<file path="config.mk">
export PLATFORM = asap7
export DESIGN_NAME = hazard_ctrl
export DESIGN_NICKNAME = d
export VERILOG_FILES = /design/src/rtl/hazard_ctrl.sv
export SDC_FILE = /design/constraint.sdc
export NUM_CORES = 1
export LEC_CHECK = 0
export BUFFER_PORTS_ARGS = -buffer_cell BUFx2_ASAP7_75t_R
export CORE_MARGIN = 1.5
export CORE_UTILIZATION = 45
export CORNER = BC
export DETAILED_ROUTE_END_ITERATION = 10
export PLACE_DENSITY = 0.77
export SLEW_MARGIN = 30
export SYNTH_ARGS = -nofsm -noshare
export SYNTH_HDL_FRONTEND = slang
export SYNTH_SLANG_ARGS = --single-unit
</file>
<file path="constraint.sdc">
# times in ps, capacitances in fF
create_clock -name clk -period 340 [get_ports clk]
set_input_delay 34 -clock clk [delete_from_list [all_inputs] [get_ports clk]]
set_output_delay 34 -clock clk [all_outputs]
set_load 10 [all_outputs]
</file>
<file path="src/rtl/hazard_ctrl.sv">
// hazard_ctrl: forwarding selects, stall/flush enables, start-up flush sequencing,
// memory-wait freeze with timeout watchdog, and saturating stall/flush statistics.
module hazard_ctrl #(
    parameter int RESET_FLUSH = 3,
    parameter int MEM_TIMEOUT = 16,
    parameter int CNT_W       = 32
) (
    input  logic             clk,
    input  logic             rst,
    input  logic [4:0]       Rs1_D,
    input  logic [4:0]       Rs2_D,
    input  logic [4:0]       Rs1_E,
    input  logic [4:0]       Rs2_E,
    input  logic [4:0]       Rd_E,
    input  logic [1:0]       ResultSrc_E,
    input  logic             PCSrc_E,
    input  logic [4:0]       Rd_M,
    input  logic [4:0]       Rd_W,
    input  logic             RegWrite_M,
    input  logic             RegWrite_W,
    input  logic             MemReq_M,
    input  logic             MemReady,
    output logic [1:0]       ForwardA_E,
    output logic [1:0]       ForwardB_E,
    output logic             Stall_F,
    output logic             Stall_D,
    output logic             Stall_E,
    output logic             Stall_M,
    output logic             Flush_D,
    output logic             Flush_E,
    output logic             Flush_W,
    output logic             MemErr,
    output logic [CNT_W-1:0] StallCount,
    output logic [CNT_W-1:0] FlushCount
);
    localparam int IW = $clog2(RESET_FLUSH + 1);
    localparam int WW = $clog2(MEM_TIMEOUT + 1);

    typedef enum logic [1:0] {INIT, RUN, MEM_WAIT, ERR} state_t;

    state_t           r_state, w_next;
    logic [IW-1:0]    r_init_cnt;
    logic [WW-1:0]    r_wait_cnt, w_wait_next;
    logic             r_err;
    logic [CNT_W-1:0] r_stall_cnt, r_flush_cnt;
    logic             w_mw, w_lw, w_active;

    assign w_mw     = MemReq_M & ~MemReady;
    assign w_lw     = ResultSrc_E == 2'b01 && Rd_E != 5'd0 && (Rd_E == Rs1_D || Rd_E == Rs2_D);
    assign w_active = !rst && (r_state == RUN || r_state == MEM_WAIT);

    // Memory stage has priority over Writeback since it holds the younger result.
    assign ForwardA_E = !w_active ? 2'b00 :
                        (RegWrite_M && Rd_M != 5'd0 && Rd_M == Rs1_E) ? 2'b10 :
                        (RegWrite_W && Rd_W != 5'd0 && Rd_W == Rs1_E) ? 2'b01 : 2'b00;
    assign ForwardB_E = !w_active ? 2'b00 :
                        (RegWrite_M && Rd_M != 5'd0 && Rd_M == Rs2_E) ? 2'b10 :
                        (RegWrite_W && Rd_W != 5'd0 && Rd_W == Rs2_E) ? 2'b01 : 2'b00;

    assign MemErr     = r_err;
    assign StallCount = r_stall_cnt;
    assign FlushCount = r_flush_cnt;

    always_comb begin
        w_next      = r_state;
        w_wait_next = r_wait_cnt;
        Stall_F     = 1'b0;
        Stall_D     = 1'b0;
        Stall_E     = 1'b0;
        Stall_M     = 1'b0;
        Flush_D     = 1'b0;
        Flush_E     = 1'b0;
        Flush_W     = 1'b0;
        if (rst || r_state == INIT) begin
            Stall_F = 1'b1;
            Flush_D = 1'b1;
            Flush_E = 1'b1;
            Flush_W = 1'b1;
        end else if (r_state == ERR || w_mw) begin
            // A frozen pipe keeps any pending branch/load-use until it thaws.
            Stall_F = 1'b1;
            Stall_D = 1'b1;
            Stall_E = 1'b1;
            Stall_M = 1'b1;
            Flush_W = 1'b1;
        end else begin
            Stall_F = w_lw;
            Stall_D = w_lw;
            Flush_D = PCSrc_E;
            Flush_E = w_lw | PCSrc_E;
        end
        case (r_state)
            INIT: w_next = r_init_cnt <= IW'(1) ? RUN : INIT;
            RUN: begin
                w_next      = w_mw ? MEM_WAIT : RUN;
                w_wait_next = w_mw ? WW'(1) : '0;
            end
            MEM_WAIT: begin
                w_next      = !w_mw ? RUN : (r_wait_cnt == WW'(MEM_TIMEOUT - 1)) ? ERR : MEM_WAIT;
                w_wait_next = !w_mw ? '0 : r_wait_cnt + 1'b1;
            end
            default: w_next = ERR;
        endcase
    end

    always_ff @(posedge clk) begin
        if (rst) begin
            r_state     <= INIT;
            r_init_cnt  <= IW'(RESET_FLUSH);
            r_wait_cnt  <= '0;
            r_err       <= 1'b0;
            r_stall_cnt <= '0;
            r_flush_cnt <= '0;
        end else begin
            r_state    <= w_next;
            r_wait_cnt <= w_wait_next;
            r_err      <= w_next == ERR;
            if (r_state == INIT)
                r_init_cnt <= r_init_cnt - 1'b1;
            if (w_active && Stall_F && !(&r_stall_cnt))
                r_stall_cnt <= r_stall_cnt + 1'b1;
            if (r_state == RUN && !w_mw && PCSrc_E && !(&r_flush_cnt))
                r_flush_cnt <= r_flush_cnt + 1'b1;
        end
    end
endmodule

</file>
== Word-level counts from Yosys, hierarchy flattened ==
Cells that the tools add are included.
Operators by class
  magnitude comparators: 1
  bitwise gates (word level): 3
  add/sub/neg operators: 4
  reductions and logical operators: 29
  muxes and demuxes: 24
  eq/ne operators: 12
Operators with widths (number)
  $add 32x1->32 const B: 2
  $reduce_and 32->1: 2
  $eq 5x5->1: 6
  $mux 1: 15
  $reduce_bool 5->1: 3
  $logic_and 1x1->1: 14
  $mux 2: 6
  $pmux 5 s2: 1
  $eq 2x2->1 const B: 3
  $pmux 2 s3: 1
  $add 5x1->5 const B: 1
  $eq 5x4->1 const B: 1
  $mux 5: 1
  $eq 2x1->1 const B: 2
  $logic_not 1->1: 4
  $logic_or 1x1->1: 4
  $le 2x1->1 const B: 1
  $logic_not 2->1: 1
  $reduce_bool 2->1: 1
  $sub 2x1->2 const B: 1
  $and 1x1->1: 1
  $not 1->1: 1
  $or 1x1->1: 1
Storage, ports and cells
  word-level logic and storage cells: 79
  output and inout bits: 76
  register bits after elaboration: 74

== Longest topological paths before layout ==
Gate-level depths: netlist of run 1.
  depth after elaboration: 7
  gate-level depth with buffers: 9
  mapped depth without buffers: 6

== Worst setup path before layout of run 1 ==
Ideal clock, no wire load.
  path kind: reg-to-reg
  start point: register r_stall_cnt[4], in the netlist StallCount[4]
  end point: register r_stall_cnt[17], in the netlist StallCount[17]
  data required time: 324.8 ps
  buffers on the path: 2
  path slack: 90.6 ps
  cell stages (with the launch flop): 9
  setup time: 15.2 ps
  arrival time: 234.2 ps
  clock period less this slack: 249.4 ps
  cells stage by stage: DFFHQNx1 OR5x1 BUFx6f OR3x1 OR5x1 NAND3x1 BUFx6f OR4x2 AND3x2
On the way
  word-level cells in the longest chain between the ends: 3
  elaborated cells on any way between the ends: 4
Ends and longest elaborated chain
  start: declaration: line 45  | logic [CNT_W-1:0] r_stall_cnt, r_flush_cnt;
  start signal: assignment: line 121  | r_stall_cnt <= r_stall_cnt + 1'b1;
  parallel branches: the longest is 3 deep, another holds $add 32x1->32
Parallel ways; which one is timed is not known.
A chain may end at the register's enable or synchronous reset.

== Worst setup path after layout of run 1 ==
  start point: register r_stall_cnt[4], in the netlist StallCount[4]
  end point: register r_stall_cnt[21], in the netlist StallCount[21]
Same word-level chain as after synthesis.

==> impl_metrics.csv, run 1 <==
group,metric,value,unit
finish,syn_to_final_growth,16.94,%
detailed_routing,vias,5074,
power_and_ir_drop,ir_drop,2.779,mV
finish,nets,681,
finish,design_area,76.91,µm²
critical_path,crit_path_top_delay_cell,"OR5x1",
clocking,cts_buffers,9,
clocking,insertion_delay,47,ps
yosys,synth.ff_latch_count,74,
power_and_ir_drop,power.leakage,49.43,nW
timing,setup_tns,0,ps
power_and_ir_drop,clock_power_share,0.298,
floorplanning,die_w,15.09,µm
detailed_routing,wl,1419,µm
detailed_routing,wl_m3,665,µm
clocking,holdBufCountCts,0,
critical_path,worstPathRequired,379,ps
yosys,syn_nets,571,
clocking,clockRootBuffer,"BUFx4",
clocking,clkTransAtPathRegs,18,ps
critical_path,crit_top_cell,"OR5x1",
timing,min_period,287.3,ps
floorplanning,ios,120,
grt,gr-total-overflow,0,
detailed_routing,m4_wirelength,181,µm
timing,hold_viol,0,
clocking,post-cts-setup-buffer-count,0,
timing,setup_slack,52.68,ps
clocking,cts_buffer_depth,2,
floorplanning,num_rows,44,
timing,drv_slew,0,
power_and_ir_drop,cell_internal_pwr,0.5319,mW
grt,track_usage,0.07546,
floorplanning,die_area,227.7,µm²
critical_path,critPathMaxStageDelay,57,ps
yosys,synth.distinct_cells,37,
yosys,yosysMostFrequentCell,"INVx1",
yosys,synthFlopType,"DFFHQNx1",
detailed_routing,viasPerCell,6.951,
placement,numPortBuffers,119,
clocking,post_cts.resized_instances,0,
grt,grt_pass1_wl,2278,µm
finish,postLayoutCoreUtil,0.5376,
yosys,yosysTopAreaCell,"DFFHQNx1",
critical_path,worstPathCellList,"OR5x1 -> OR3x1 -> OR5x1 -> NAND3x1 -> BUFx6f -> OR4x2 -> AND3x2",
power_and_ir_drop,seqPwrFrac,0.470,
critical_path,critical_path_class,"flop to flop",
timing,whs,3.674,ps
placement,dp_slack,55.30,ps
yosys,ys_warn_count,1,
timing,setup_viol,0,
grt,grt_pass1_vias,4828,
status,status,"finished, final reports clean",
critical_path,worst_ep_arrival_time,327,ps
yosys,ys_async_sr_fraction,0,
power_and_ir_drop,finalPower,0.7559,mW
placement,dpl.cell_count,714,
placement,gp_congestion,0.5500,
detailed_routing,drtIter0Drc,74,
floorplanning,initial_core_util,0.4597,
detailed_routing,avgRoutedWirePerCell,1.944,µm
grt,grt_max_degree,60,
power_and_ir_drop,comb_power_share,0.232,
critical_path,endpoint_kind,"flop",
clocking,clkSinkCount,74,
detailed_routing,drc,0,
floorplanning,fp.dieH,15.09,µm
yosys,yosys.area.top_type_share,0.3281,
power_and_ir_drop,power_density,9829,nW/µm²
clocking,h-tree-depth,3,
yosys,avgSynthCellArea,0.1248,µm²
timing,fin_crit_sh,0.8450,
yosys,syn_area,65.77,µm²
flow_run,maxCapViolCount,0,
power_and_ir_drop,swShare,0.2963,
placement,place_area,75.20,µm²
yosys,ys_seq_area_frac,0.3281,
timing,rsz0062_at_grt,"no",
detailed_routing,first_pass_iters,4,
yosys,synth_cells,527,
clocking,cts_tree,"done",
critical_path,path_max_fanout,15,
detailed_routing,antenna_left,0,
critical_path,reg2regPathDepth,7,
finish,fillers,742,
yosys,synthTopCellsByCount,"INVx1, DFFHQNx1, XNOR2x2, AND3x1, OR4x1",
min_path,min_delay_path_depth,2,
detailed_routing,wl_m2,533,µm
finish,antenna_cells,0,
floorplanning,core-area,143.1,µm²
finish,layout-drive-gt1-share,0.4097,
critical_path,worstSetupStartpointType,"flop",
timing,skew,2.765,ps
timing,tightest_slew,110.4,ps
power_and_ir_drop,switching_power,0.2240,mW
placement,dp_hpwl,1122,µm
min_path,hold_path.class,"primary input to flop",
timing,slew_headroom,0.6549,
timing,fmax,3480,MHz
yosys,synth_area_leaders,"DFFHQNx1, XNOR2x2, INVx1, OR4x1, AND3x1",
finish,finalNonFillerCells,730,
[critical path: cells and delay by family (launching register included)]
family,cells,cell delay [ps]
AND/OR/NAND/NOR,6,199
flip-flops,1,49
buffers and inverters,1,25
[registers in the layout, indices dropped and copies added (netlist names)]
register,count
FlushCount,32
r_state,2
MemErr,1
r_wait_cnt,5
StallCount,32
r_init_cnt,2
[power by group through the flow]
| stage | Combinational [mW] | Clock [mW] | Sequential [mW] |
|---|---|---|---|
| finish | 0.175 | 0.225 | 0.355 |
| CTS | 0.176 | 0.228 | 0.355 |
| detailed placement | 0.176 | 0 | 0.368 |
| global placement | 0.174 | 0 | 0.367 |
| floorplan | 0.157 | 0 | 0.360 |
| global route | 0.182 | 0.237 | 0.355 |
[cells by family after synthesis]
family | share of synthesized area
flip-flops | 0.3281
adder cells (fa/ha/maj) | 0.003990
AO/OA/AOI/OAI | 0.1483
AND/OR/NAND/NOR | 0.3161
buffers and inverters | 0.08623
XOR/XNOR | 0.1173
[worst paths after layout]
path,from,end,slack (ps)
max reg2reg,StallCount[4],StallCount[21],53
min,rst,StallCount[23],4
min reg2reg,StallCount[15],StallCount[15],40
max,StallCount[4],StallCount[21],53
[placed cells by master (no fill, tap or decap), drive strengths merged, types with 21 or more instances in the layout]
cell	netlist	routed
BUF	23	135
INV	81	84
DFFHQN	74	74
XNOR2	47	47
AND3	36	36
OR4	33	33
OR3	29	29
AND2	26	26
NAND2	23	23
NOR2	21	21
[final cells by class]
| type | count | area (µm²) | share of cell area |
|---|---|---|---|
| clock buffer | 13 | 1.458 | 0.01896 |
| multi-input combinational | 349 | 38.52 | 0.5009 |
| timing repair buffer | 122 | 8.996 | 0.1170 |
| tap | 88 | 2.566 | 0.03336 |
| sequential | 74 | 21.58 | 0.2806 |
| clock inverter | 3 | 0.2479 | 0.003223 |
| inverter | 81 | 3.543 | 0.04607 |
[layer usage]
metal,vias up,global-route usage,share of wire
M6,0,0,0
M2,2651,0.1657,0.38
M3,341,0.1433,0.47
M7,-,0,0
M4,57,0.03967,0.13
M1,2025,-,-
M5,0,0.01940,0.027
Note: power is estimated with default switching activity, not from simulation.
==> run 2: changes to the inputs <==
==> constraint.sdc (replaced) <==
# times in ps, capacitances in fF
create_clock -name clk -period 300 [get_ports clk]
set_input_delay 30 -clock clk [delete_from_list [all_inputs] [get_ports clk]]
set_output_delay 30 -clock clk [all_outputs]
set_load 10 [all_outputs]
==> run 2 against run 1 <==
Net effect:
- critical path type is now flop to output pin
- sequential power grew 14%
- non-clock buffer count grew 5
- cell area grew 0.40%
- hold slack gained 8.9 ps
- register-to-register slack lost 7 ps
- via count shrank 1.5%
- combinational power grew 14%
- die area is the same
- global-route usage is essentially flat
- clock-buffer cell count grew 1
==> impl_metrics.csv, run 2 (synthesized netlist as in run 1, its figures left out) <==
group,metric,value,unit
detailed_routing,vias,5000,
placement,numPortBuffers,119,
detailed_routing,avgRoutedWirePerCell,1.922,µm
finish,layout-drive-gt1-share,0.4133,
clocking,clockRootBuffer,"BUFx4",
placement,dpl.cell_count,718,
critical_path,rrSetupSlack,45,ps
detailed_routing,wl_m3,652,µm
power_and_ir_drop,finalPower,0.8521,mW
detailed_routing,drtIter0Drc,103,
floorplanning,die_area,227.7,µm²
critical_path,worstPathCellList,"XOR2x2 -> AND2x2 -> AND3x1 -> AND3x1 -> BUFx2",
flow_run,maxCapViolCount,0,
critical_path,crit_path_top_delay_cell,"DFFHQNx1",
floorplanning,num_rows,44,
floorplanning,die_w,15.09,µm
detailed_routing,wl,1411,µm
grt,grt_pass1_vias,4791,
critical_path,path_max_fanout,10,
clocking,cts_tree,"done",
detailed_routing,viasPerCell,6.812,
finish,layout.cells.most_common,"BUFx2",
timing,drv_slew,0,
placement,place_area,75.50,µm²
finish,nets,686,
critical_path,endpoint_kind,"output pin",
detailed_routing,antenna_left,0,
grt,track_usage,0.07539,
floorplanning,initial_core_util,0.4597,
critical_path,worstPathRequired,270,ps
grt,gr-total-overflow,0,
floorplanning,fp.dieH,15.09,µm
finish,finalNonFillerCells,734,
power_and_ir_drop,switching_power,0.2445,mW
clocking,insertion_delay,47,ps
finish,fillers,720,
grt,grt_max_degree,60,
timing,rsz0062_at_grt,"no",
floorplanning,core-area,143.1,µm²
critical_path,critPathBufInv,1,
floorplanning,ios,120,
critical_path,cpLargestDelayFamily,"flip-flops",
grt,grt_pass1_wl,2295,µm
finish,postLayoutCoreUtil,0.5397,
power_and_ir_drop,power.leakage,49.89,nW
critical_path,crit_top_cell,"AND3x1",
detailed_routing,m4_wirelength,177,µm
power_and_ir_drop,power_density,11040,nW/µm²
placement,gp_congestion,0.5495,
finish,final_cell_mix,"BUFx2, INVx1, DFFHQNx1, XNOR2x2, AND3x1",
timing,tightest_slew,111.6,ps
finish,antenna_cells,0,
critical_path,worstSetupStartpointType,"flop",
clocking,cts_buffer_depth,2,
finish,regArea,21.58,µm²
power_and_ir_drop,comb_power_share,0.235,
critical_path,critical_path_class,"flop to output pin",
timing,min_period,267.5,ps
finish,design_area,77.22,µm²
power_and_ir_drop,ir_drop,3.385,mV
timing,fin_crit_sh,0.8915,
clocking,cts_buffers,9,
clocking,clkTransAtPathRegs,17,ps
status,status,"finished, final reports clean",
clocking,clkSinkCount,74,
power_and_ir_drop,swShare,0.2870,
critical_path,critPathMaxStageDelay,63,ps
min_path,hold_path.class,"primary input to flop",
timing,hold_viol,0,
power_and_ir_drop,seqPwrFrac,0.472,
timing,setup_viol,0,
timing,skew,2.765,ps
power_and_ir_drop,clock_power_share,0.293,
finish,multi_input_area,38.52,µm²
critical_path,worst_ep_arrival_time,237,ps
clocking,h-tree-depth,3,
timing,slew_headroom,0.6512,
detailed_routing,first_pass_iters,4,
detailed_routing,wl_m2,553,µm
power_and_ir_drop,cell_internal_pwr,0.6075,mW
finish,syn_to_final_growth,17.40,%
detailed_routing,drc,0,
timing,fmax,3739,MHz
timing,setup_tns,0,ps
placement,dp_hpwl,1123,µm
-- run 2: per-stage QoR --
| step | worst slack (ps) | hold WS, ps |
|---|---|---|
| 6_report | 32.54 | 12.55 |
| 5_1_grt | 24.56 | 11.28 |
| 4_1_cts | 32.19 | 10.36 |
| 3_5_place_dp | 42.14 | 39.29 |
| 3_3_place_gp | 45.79 | 39.10 |
| 2_1_floorplan | 50.57 | 37.23 |
-- run 2: repair_timing --
action                                 4_1_cts  5_1_grt
hold buffers                                 1        0
setup buffers                                0        0
endpoints found under the hold margin        2        0
gates resized for setup                      0        0
-- run 2: final cells by class --
type | count | share of cell area
Multi-Input combinational cell | 349 | 0.4989
Clock inverter | 1 | 0.0009441
Timing Repair Buffer | 127 | 0.1212
Inverter | 81 | 0.04588
Sequential cell | 74 | 0.2795
Tap cell | 88 | 0.03323
Clock buffer | 14 | 0.02039
-- run 2: per-layer routing --
metal,global-route usage,part of all wire,vias up
M1,-,-,2034
M2,0.1664,0.39,2605
M3,0.1450,0.46,314
M4,0.04123,0.13,47
M5,0.01437,0.020,0
M6,0,0,0
M7,0,0,-
-- run 2: tightest hold or removal path, cell delays in order --
cell and delay, ps:
BUFx2 10, BUFx2 21, AOI21x1 8
-- run 2: final timing paths --
kind,startpoint,to,depth (start not counted)
worst max-delay path,r_state[0],ForwardB_E[0],5
worst min-delay path,rst,r_wait_cnt[2],3
worst max register to register,StallCount[5],StallCount[13],6
worst min register to register,StallCount[18],StallCount[18],1
-- run 2: power groups by stage --
stage	Combinational, mW	Sequential [mW]	Clock, mW
after global placement	0.198	0.416	0
after global routing	0.206	0.403	0.264
after floorplan	0.178	0.408	0
after CTS	0.200	0.402	0.253
final	0.200	0.403	0.249
after detailed placement	0.200	0.416	0
==> run 3: changes to the inputs <==
--- a/config.mk
+++ b/config.mk
@@ -6,7 +6,7 @@
 export NUM_CORES = 1
 export LEC_CHECK = 0
 export BUFFER_PORTS_ARGS = -buffer_cell BUFx2_ASAP7_75t_R
-export CORE_MARGIN = 1.5
+export CORE_MARGIN = 1
 export CORE_UTILIZATION = 45
 export CORNER = BC
 export DETAILED_ROUTE_END_ITERATION = 10
==> run 3 against run 2 <==
Net effect:
- non-clock buffer count decreased by 1
- via count increased by 0.86%
- clock skew about the same
- cell area increased by 0.47%
- final cell count unchanged
- combinational power about the same
- worst setup slack got worse by 1.3 ps
- sequential share of layout area decreased by 0.13 points
- sequential power about the same
- power increased by 5.8%
- core utilization increased by 0.25 points
==> impl_metrics.csv, run 3 (synthesized netlist as in run 1, its figures left out) <==
group,metric,value,unit
grt,grt_pass1_vias,4823,
finish,layout-drive-gt1-share,0.4133,
finish,final_cell_mix,"BUFx2, INVx1, DFFHQNx1, XNOR2x2, AND3x1",
critical_path,r2r_end,"StallCount[7]",
floorplanning,die_area,198.5,µm²
timing,min_period,268.8,ps
power_and_ir_drop,seqPwrFrac,0.446,
detailed_routing,first_pass_iters,3,
power_and_ir_drop,clock_power_share,0.333,
critical_path,worst_ep_arrival_time,239,ps
clocking,h-tree-depth,3,
timing,tightest_slew,136.9,ps
clocking,post_cts.resized_instances,0,
critical_path,critical_path_class,"flop to output pin",
grt,grt_pass1_wl,2195,µm
detailed_routing,avgRoutedWirePerCell,1.824,µm
finish,fillers,700,
timing,hold_viol,0,
critical_path,worstSetupStartpointType,"flop",
detailed_routing,drtIter0Drc,70,
timing,slew_headroom,0.5722,
detailed_routing,drc,0,
power_and_ir_drop,ir_drop,3.142,mV
placement,dp_hpwl,1063,µm
timing,rsz0062_at_grt,"no",
timing,setup_tns,0,ps
finish,multi_input_area,38.52,µm²
power_and_ir_drop,swShare,0.2806,
min_path,min_from,"rst",
critical_path,reg2regPathDepth,6,
min_path,hold_path_end,"r_init_cnt[0]",
floorplanning,num_rows,44,
power_and_ir_drop,switching_power,0.2530,mW
power_and_ir_drop,power_density,11620,nW/µm²
clocking,clkTransAtPathRegs,18,ps
floorplanning,die_w,14.09,µm
finish,regArea,21.58,µm²
detailed_routing,antenna_left,0,
timing,setup_slack,31.24,ps
clocking,holdBufCountCts,0,
status,status,"finished, final reports clean",
timing,skew,2.792,ps
timing,drv_slew,0,
flow_run,maxCapViolCount,0,
detailed_routing,wl,1339,µm
clocking,insertion_delay,47,ps
clocking,cts_buffers,9,
power_and_ir_drop,finalPower,0.9016,mW
floorplanning,initial_core_util,0.4597,
critical_path,endpoint_kind,"output pin",
critical_path,worstPathRequired,270,ps
placement,gp_congestion,0.5654,
clocking,cts_tree,"done",
placement,dp_slack,43.28,ps
critical_path,r2r-start,"r_state[0]",
finish,layout.cells.most_common,"BUFx2",
min_path,min_delay_path_depth,2,
power_and_ir_drop,power.leakage,50.31,nW
placement,numPortBuffers,119,
clocking,clockRootBuffer,"BUFx4",
clocking,clkSinkCount,74,
timing,fmax,3721,MHz
power_and_ir_drop,cell_internal_pwr,0.6485,mW
finish,nets,685,
timing,setup_viol,0,
floorplanning,core-area,143.1,µm²
grt,grt_max_degree,60,
floorplanning,ios,120,
critical_path,path_max_fanout,10,
clocking,post-cts-setup-buffer-count,0,
grt,track_usage,0.08412,
detailed_routing,vias,5043,
clocking,cts_buffer_depth,2,
critical_path,rrSetupSlack,47,ps
finish,antenna_cells,0,
detailed_routing,viasPerCell,6.871,
placement,place_area,75.50,µm²
power_and_ir_drop,comb_power_share,0.221,
finish,syn_to_final_growth,17.96,%
finish,postLayoutCoreUtil,0.5423,
grt,gr-total-overflow,0,
finish,design_area,77.58,µm²
min_path,hold_path.class,"primary input to flop",
floorplanning,fp.dieH,14.09,µm
timing,fin_crit_sh,0.8959,
-- run 3: power groups by stage --
| stage | logic [mW] | registers [mW] | clock network (mW) |
|---|---|---|---|
| floorplan | 0.178 | 0.408 | 0 |
| global placement | 0.198 | 0.415 | 0 |
| detailed placement | 0.200 | 0.416 | 0 |
| CTS | 0.200 | 0.402 | 0.304 |
| global route | 0.207 | 0.402 | 0.314 |
| finish | 0.200 | 0.402 | 0.300 |
-- run 3: area by class of cell --
type | instances | share of cell area
flip-flops and latches | 74 | 0.2781
well taps | 88 | 0.03308
clock inverters | 2 | 0.001879
multi-input cells | 349 | 0.4965
repair buffers | 126 | 0.1197
inverters | 81 | 0.04567
clock buffers | 14 | 0.02500
-- run 3: worst max path at each step --
stage / depth (start not counted) / slack (ps) / endpoint / startpoint
floorplan: 8 / 51 / StallCount[17] / StallCount[4]
global placement: 6 / 46 / StallCount[13] / StallCount[5]
detailed placement: 6 / 43 / StallCount[13] / StallCount[5]
CTS: 5 / 30 / ForwardB_E[0] / r_state[0]
global route: 5 / 23 / ForwardB_E[0] / r_state[0]
finish: 5 / 31 / ForwardB_E[0] / r_state[0]
-- run 3: critical path, cell delays in order (launching register included) --
cell and delay, ps:
DFFHQNx1 63, XOR2x2 39, AND2x2 22, AND3x1 21, AND3x1 18, BUFx2 26
-- run 3: stage by stage --
step	hold WS (ps)	cells
floorplan	37.23	527
global placement	39.06	718
detailed placement	39.31	718
CTS	2.215	734
global route	0.5675	734
finish	4.368	734
-- run 3: layer usage --
layer  global-route usage  vias to the layer above  wire length, µm
M1                      -                     2033                -
M2                 0.1755                     2614              476
M3                 0.1640                      344              627
M4                0.05221                       52              198
M5                0.01964                        0               36
M6                      0                        0                0
M7                      0                        -                0
